===== src/rtl/demux_1ton_reg.sv =====
// Registered 1-to-NUM_CH demultiplexer with valid/ready flow control, broadcast mode,
// per-channel one-deep output registers and per-channel delivered-word counters.
module demux_1ton_reg #(
    parameter int DATA_W = 8,
    parameter int NUM_CH = 4,
    parameter int SEL_W  = 2,
    parameter int CNT_W  = 8
) (
    input  logic                     clk,
    input  logic                     rst_n,
    input  logic [DATA_W-1:0]        in_data,
    input  logic [SEL_W-1:0]         in_sel,
    input  logic                     in_bcast,
    input  logic                     in_valid,
    output logic                     in_ready,
    output logic [NUM_CH*DATA_W-1:0] out_data,
    output logic [NUM_CH-1:0]        out_valid,
    input  logic [NUM_CH-1:0]        out_ready,
    input  logic                     cnt_clr,
    output logic [NUM_CH*CNT_W-1:0]  ch_count,
    output logic                     sel_err
);

    // Handshake: a transfer happens on a rising edge where valid && ready are both 1.
    // Ready never depends on valid on the same side, so there is no combinational loop
    // through the upstream source; once valid is raised the word is held until accepted.

    logic [NUM_CH-1:0] valid_q;
    logic [DATA_W-1:0] data_q [NUM_CH];
    logic [CNT_W-1:0]  cnt_q  [NUM_CH];
    logic              sel_err_q;

    logic [NUM_CH-1:0] free;
    logic [NUM_CH-1:0] sel_hot;
    logic [NUM_CH-1:0] load;
    logic [NUM_CH-1:0] drain;
    logic              sel_in_range;
    logic              accept;

    // One-hot decode of in_sel; an all-zero result means the index is past the last channel.
    always_comb begin
        sel_hot = '0;
        for (int k = 0; k < NUM_CH; k++) begin
            sel_hot[k] = (32'(in_sel) == k);
        end
        sel_in_range = |sel_hot;
    end

    always_comb begin
        free  = ~valid_q | out_ready;
        drain = valid_q & out_ready;

        if (in_bcast) begin
            in_ready = &free;
        end else if (sel_in_range) begin
            in_ready = |(free & sel_hot);
        end else begin
            in_ready = 1'b1;
        end

        accept = in_valid && in_ready;

        if (!accept) begin
            load = '0;
        end else if (in_bcast) begin
            load = '1;
        end else begin
            load = sel_hot;
        end
    end

    for (genvar g = 0; g < NUM_CH; g++) begin : g_ch
        // A load only happens when the channel is free, so a stalled word is never overwritten.
        always_ff @(posedge clk or negedge rst_n) begin
            if (!rst_n) begin
                valid_q[g] <= 1'b0;
                data_q[g]  <= '0;
            end else if (load[g]) begin
                valid_q[g] <= 1'b1;
                data_q[g]  <= in_data;
            end else if (drain[g]) begin
                valid_q[g] <= 1'b0;
            end
        end

        always_ff @(posedge clk or negedge rst_n) begin
            if (!rst_n) begin
                cnt_q[g] <= '0;
            end else if (cnt_clr) begin
                cnt_q[g] <= '0;
            end else if (drain[g]) begin
                cnt_q[g] <= cnt_q[g] + 1'b1;
            end
        end

        assign out_data[g*DATA_W +: DATA_W] = data_q[g];
        assign ch_count[g*CNT_W +: CNT_W]   = cnt_q[g];
    end

    always_ff @(posedge clk or negedge rst_n) begin
        if (!rst_n) begin
            sel_err_q <= 1'b0;
        end else begin
            sel_err_q <= accept && !in_bcast && !sel_in_range;
        end
    end

    assign out_valid = valid_q;
    assign sel_err   = sel_err_q;

endmodule


===== config.mk =====
export PLATFORM = asap7
export DESIGN_NAME = demux_1ton_reg
export DESIGN_NICKNAME = d
export VERILOG_FILES = /design/src/rtl/demux_1ton_reg.sv
export SDC_FILE = /design/constraint.sdc
export NUM_CORES = 1
export LEC_CHECK = 0
export BUFFER_PORTS_ARGS = -buffer_cell BUFx2_ASAP7_75t_R
export CORE_ASPECT_RATIO = 0.9
export CORE_MARGIN = 2
export CORE_UTILIZATION = 45
export CORNER = WC
export DETAILED_ROUTE_END_ITERATION = 12
export PLACE_DENSITY = 0.69
export SLEW_MARGIN = 20
export SYNTH_ARGS = -nofsm -noshare
export SYNTH_HDL_FRONTEND = slang
export SYNTH_SLANG_ARGS = --single-unit

===== constraint.sdc =====
# times in ps, capacitances in fF
create_clock -name clk -period 405 [get_ports clk]
set_input_delay 81 -clock clk [delete_from_list [all_inputs] [get_ports clk]]
set_output_delay 81 -clock clk [all_outputs]
set_load 0.5 [all_outputs]

==> flow_metrics.tcl <==
set metrics [dict create \
    crit_start "out_valid[3]" \
    synth_common_cells "79 x INVx1, 68 x DFFASRHQNx1, 46 x AND3x1" \
    drt_iter0_drc 90 \
    period_needed_ps 453.7 \
    critPathTopFamily "compound AO/OA/AOI/OAI gates" \
    hold_path_class "in2async" \
    netlist_instances 344 \
    grt_pass1_vias 3565 \
    startpoint_type "register" \
    htree_levels 3 \
    core_region_area_um2 107.1 \
    layout-drive-gt1-share 0.3807 \
    vias_per_cell 6.330 \
    track_usage 0.06655 \
    wl_per_cell_um 1.893 \
    first_pass_iters 3 \
    max_freq_mhz 2204 \
    antenna_cells 0 \
    antenna_left 0 \
    yosysWarningCount 1 \
    dp_cells 577 \
    start_util 0.4636 \
    max-vdd-ir-drop_uv 3273 \
    cp.depth 6 \
    final_cell_area_um2 64.12 \
    die_w_um 15.07 \
    die_area_um2 210.5 \
    cts_buffers 9 \
    timing.final.ws_setup_ps -48.65 \
    hold_viol 0 \
    synth.largest_area_cell "DFFASRHQNx1" \
    portBuffers 87 \
    avgSynthCellArea_um2 0.1443 \
    synth_seq_cells 68 \
    place_congestion 0.5722 \
    crit_end "in_ready" \
    reg2regPathDepth 7 \
    yosysSeqAreaShare 0.5192 \
    crit_path_max_incr_delay_ps 98 \
    numClockSinks 68 \
    clk-insertion-delay-late_ps 91 \
    tightest_slew_ps 168.5 \
    cts_root_buffer "BUFx4" \
    place_ws_ps 8.324 \
    rsz0062_at_grt "yes" \
    crit_required_ps 324 \
    power_density_nw_per_um2 6358 \
    fp-row-count 36 \
    path_max_fanout 2 \
    violations "setup timing" \
    maxSlewViolCount 0 \
    crit_chain "BUFx3 -> OA211x2 -> INVx1 -> OA211x2 -> OAI21x1 -> BUFx3" \
    final-setup-viol-count 5 \
    critical_path_arrival_ps 373 \
    synth_area_leaders "DFFASRHQNx1 52%, AND3x1 8.1%, INVx1 7.0%, AO21x2 4.1%, XNOR2x2 3.9%" \
    maxCapViolations 0 \
    async_reset_ff_frac 1.000 \
    critPathCaptureType "output port" \
    dp_hpwl_um 873.7 \
    leakage_nw 670.4 \
    slowest_stage "DFFASRHQNx1" \
    area_delta_synth_final_pct 29.16 \
    die_h_um 13.96 \
    routed-via-count 3798 \
    worstSetupPathType "reg2out" \
    dpl_cell_area_um2 61.41 \
    synth_most_common_cell "INVx1" \
    crit-reg2reg-launch "out_valid[3]" \
    final_cell_count_no_fill 600 \
    routed_wl_um 1136 \
    outcome "finished, violations left" \
    worstPathBufferInverterCount 3 \
    r2r_end "ch_count[27]" \
    synth_area_um2 49.65 \
    skew_ps 7.795 \
    io_pins 89 \
    rrSetupSlack_ps -13 \
    overflow 0 \
    fin_crit_sh 1.120 \
    synth.distinct_cells 33 \
    clk_pin_slew_ps 36 \
    grt_max_degree 36 \
    nets 542 \
    synth-main-ff-cell "DFFASRHQNx1" \
    grt_pass1_wl_um 1822 \
    slew_headroom 0.4734 \
    synth_top_cell_area_share 0.5192 \
    cts_tree "done" \
    drc 0 \
    clk_path_buf_depth 2 \
]
-- power by group --
part	switching, W	internal (W)
registers	0.00000847	0.000149
logic	0.0000611	0.0000710
clock network	0.0000538	0.0000639
total	0.000123	0.000284
-- cell type report --
cell class                 count  area [um^2]
tap                           72        2.100
sequential                    68        25.78
fill                         583        42.95
multi-input combinational    183        19.10
inverter                      79        3.514
clock inverter                 2       0.1604
tie                           69        3.018
timing repair buffer         113        8.704
clock buffer                  14        1.750
-- layer usage --
metal  GRT usage  vias up  wire length, um
M6             0        0                0
M1             -     1409                -
M2        0.1437     2031              411
M5       0.03178        0               75
M3        0.1260      283              525
M4       0.02602       75              124
M7             0        -                0
-- cell usage in the layout, fill, tap and decap left out, drive strengths merged, types with 6 or more instances in the layout --
master     netlist  layout
AND2            13      13
AND3            47      47
AO21            40      40
BUF             12     127
DFFASRHQN       68      68
INV             79      81
NAND2            6       6
OAI21            8       8
OR2              8       8
OR3              8       8
OR4              7       7
OR5              9       9
TIEHI            1      68
XNOR2           13      13
-- stage by stage --
stage | hold slack, ps | total power (W) | TNS, ps | util
3_5_place_dp | 95.51 | 0.0002883 | 0 | 0.5735
6_report | 3.188 | 0.0004077 | -92.07 | 0.5989
5_1_grt | 0.1197 | 0.0004236 | -137.9 | 0.5989
2_1_floorplan | 52.75 | 0.0002400 | 0 | -
4_1_cts | 2.598 | 0.0004084 | -49.80 | 0.5967
3_3_place_gp | 93.45 | 0.0002873 | 0 | 0.5735
-- cells by family after synthesis --
| logic type | after synthesis | synth area share |
|---|---|---|
| and+or+nand+nor | 107 | 0.2068 |
| other | 2 | 0.001762 |
| buffers and inverters | 91 | 0.09427 |
| xor gates and xnor gates | 13 | 0.04229 |
| DFF | 68 | 0.5192 |
| AOI/OAI and AO/OA | 63 | 0.1357 |
-- worst min path at each step --
stage	endpoint	slack, ps	cells past startpoint
detailed placement	ch_count[13]	96	1
floorplan	ch_count[0]	53	0
global placement	ch_count[13]	93	1
finish	ch_count[31]	3	1
CTS	ch_count[21]	3	2
global route	ch_count[31]	0.1	1
-- what timing repair did --
item	in CTS	in global routing
setup buffers	6	2
hold buffers	0	0
gates resized for setup	6	8
endpoints found under the setup margin	1	8
pin swaps	3	5
-- sequential cells by signal, summed over array words and instances, names as in the netlist --
name and count:
ch_count 32, out_data 32, out_valid 4
Note: power is estimated with default switching activity, not from simulation.
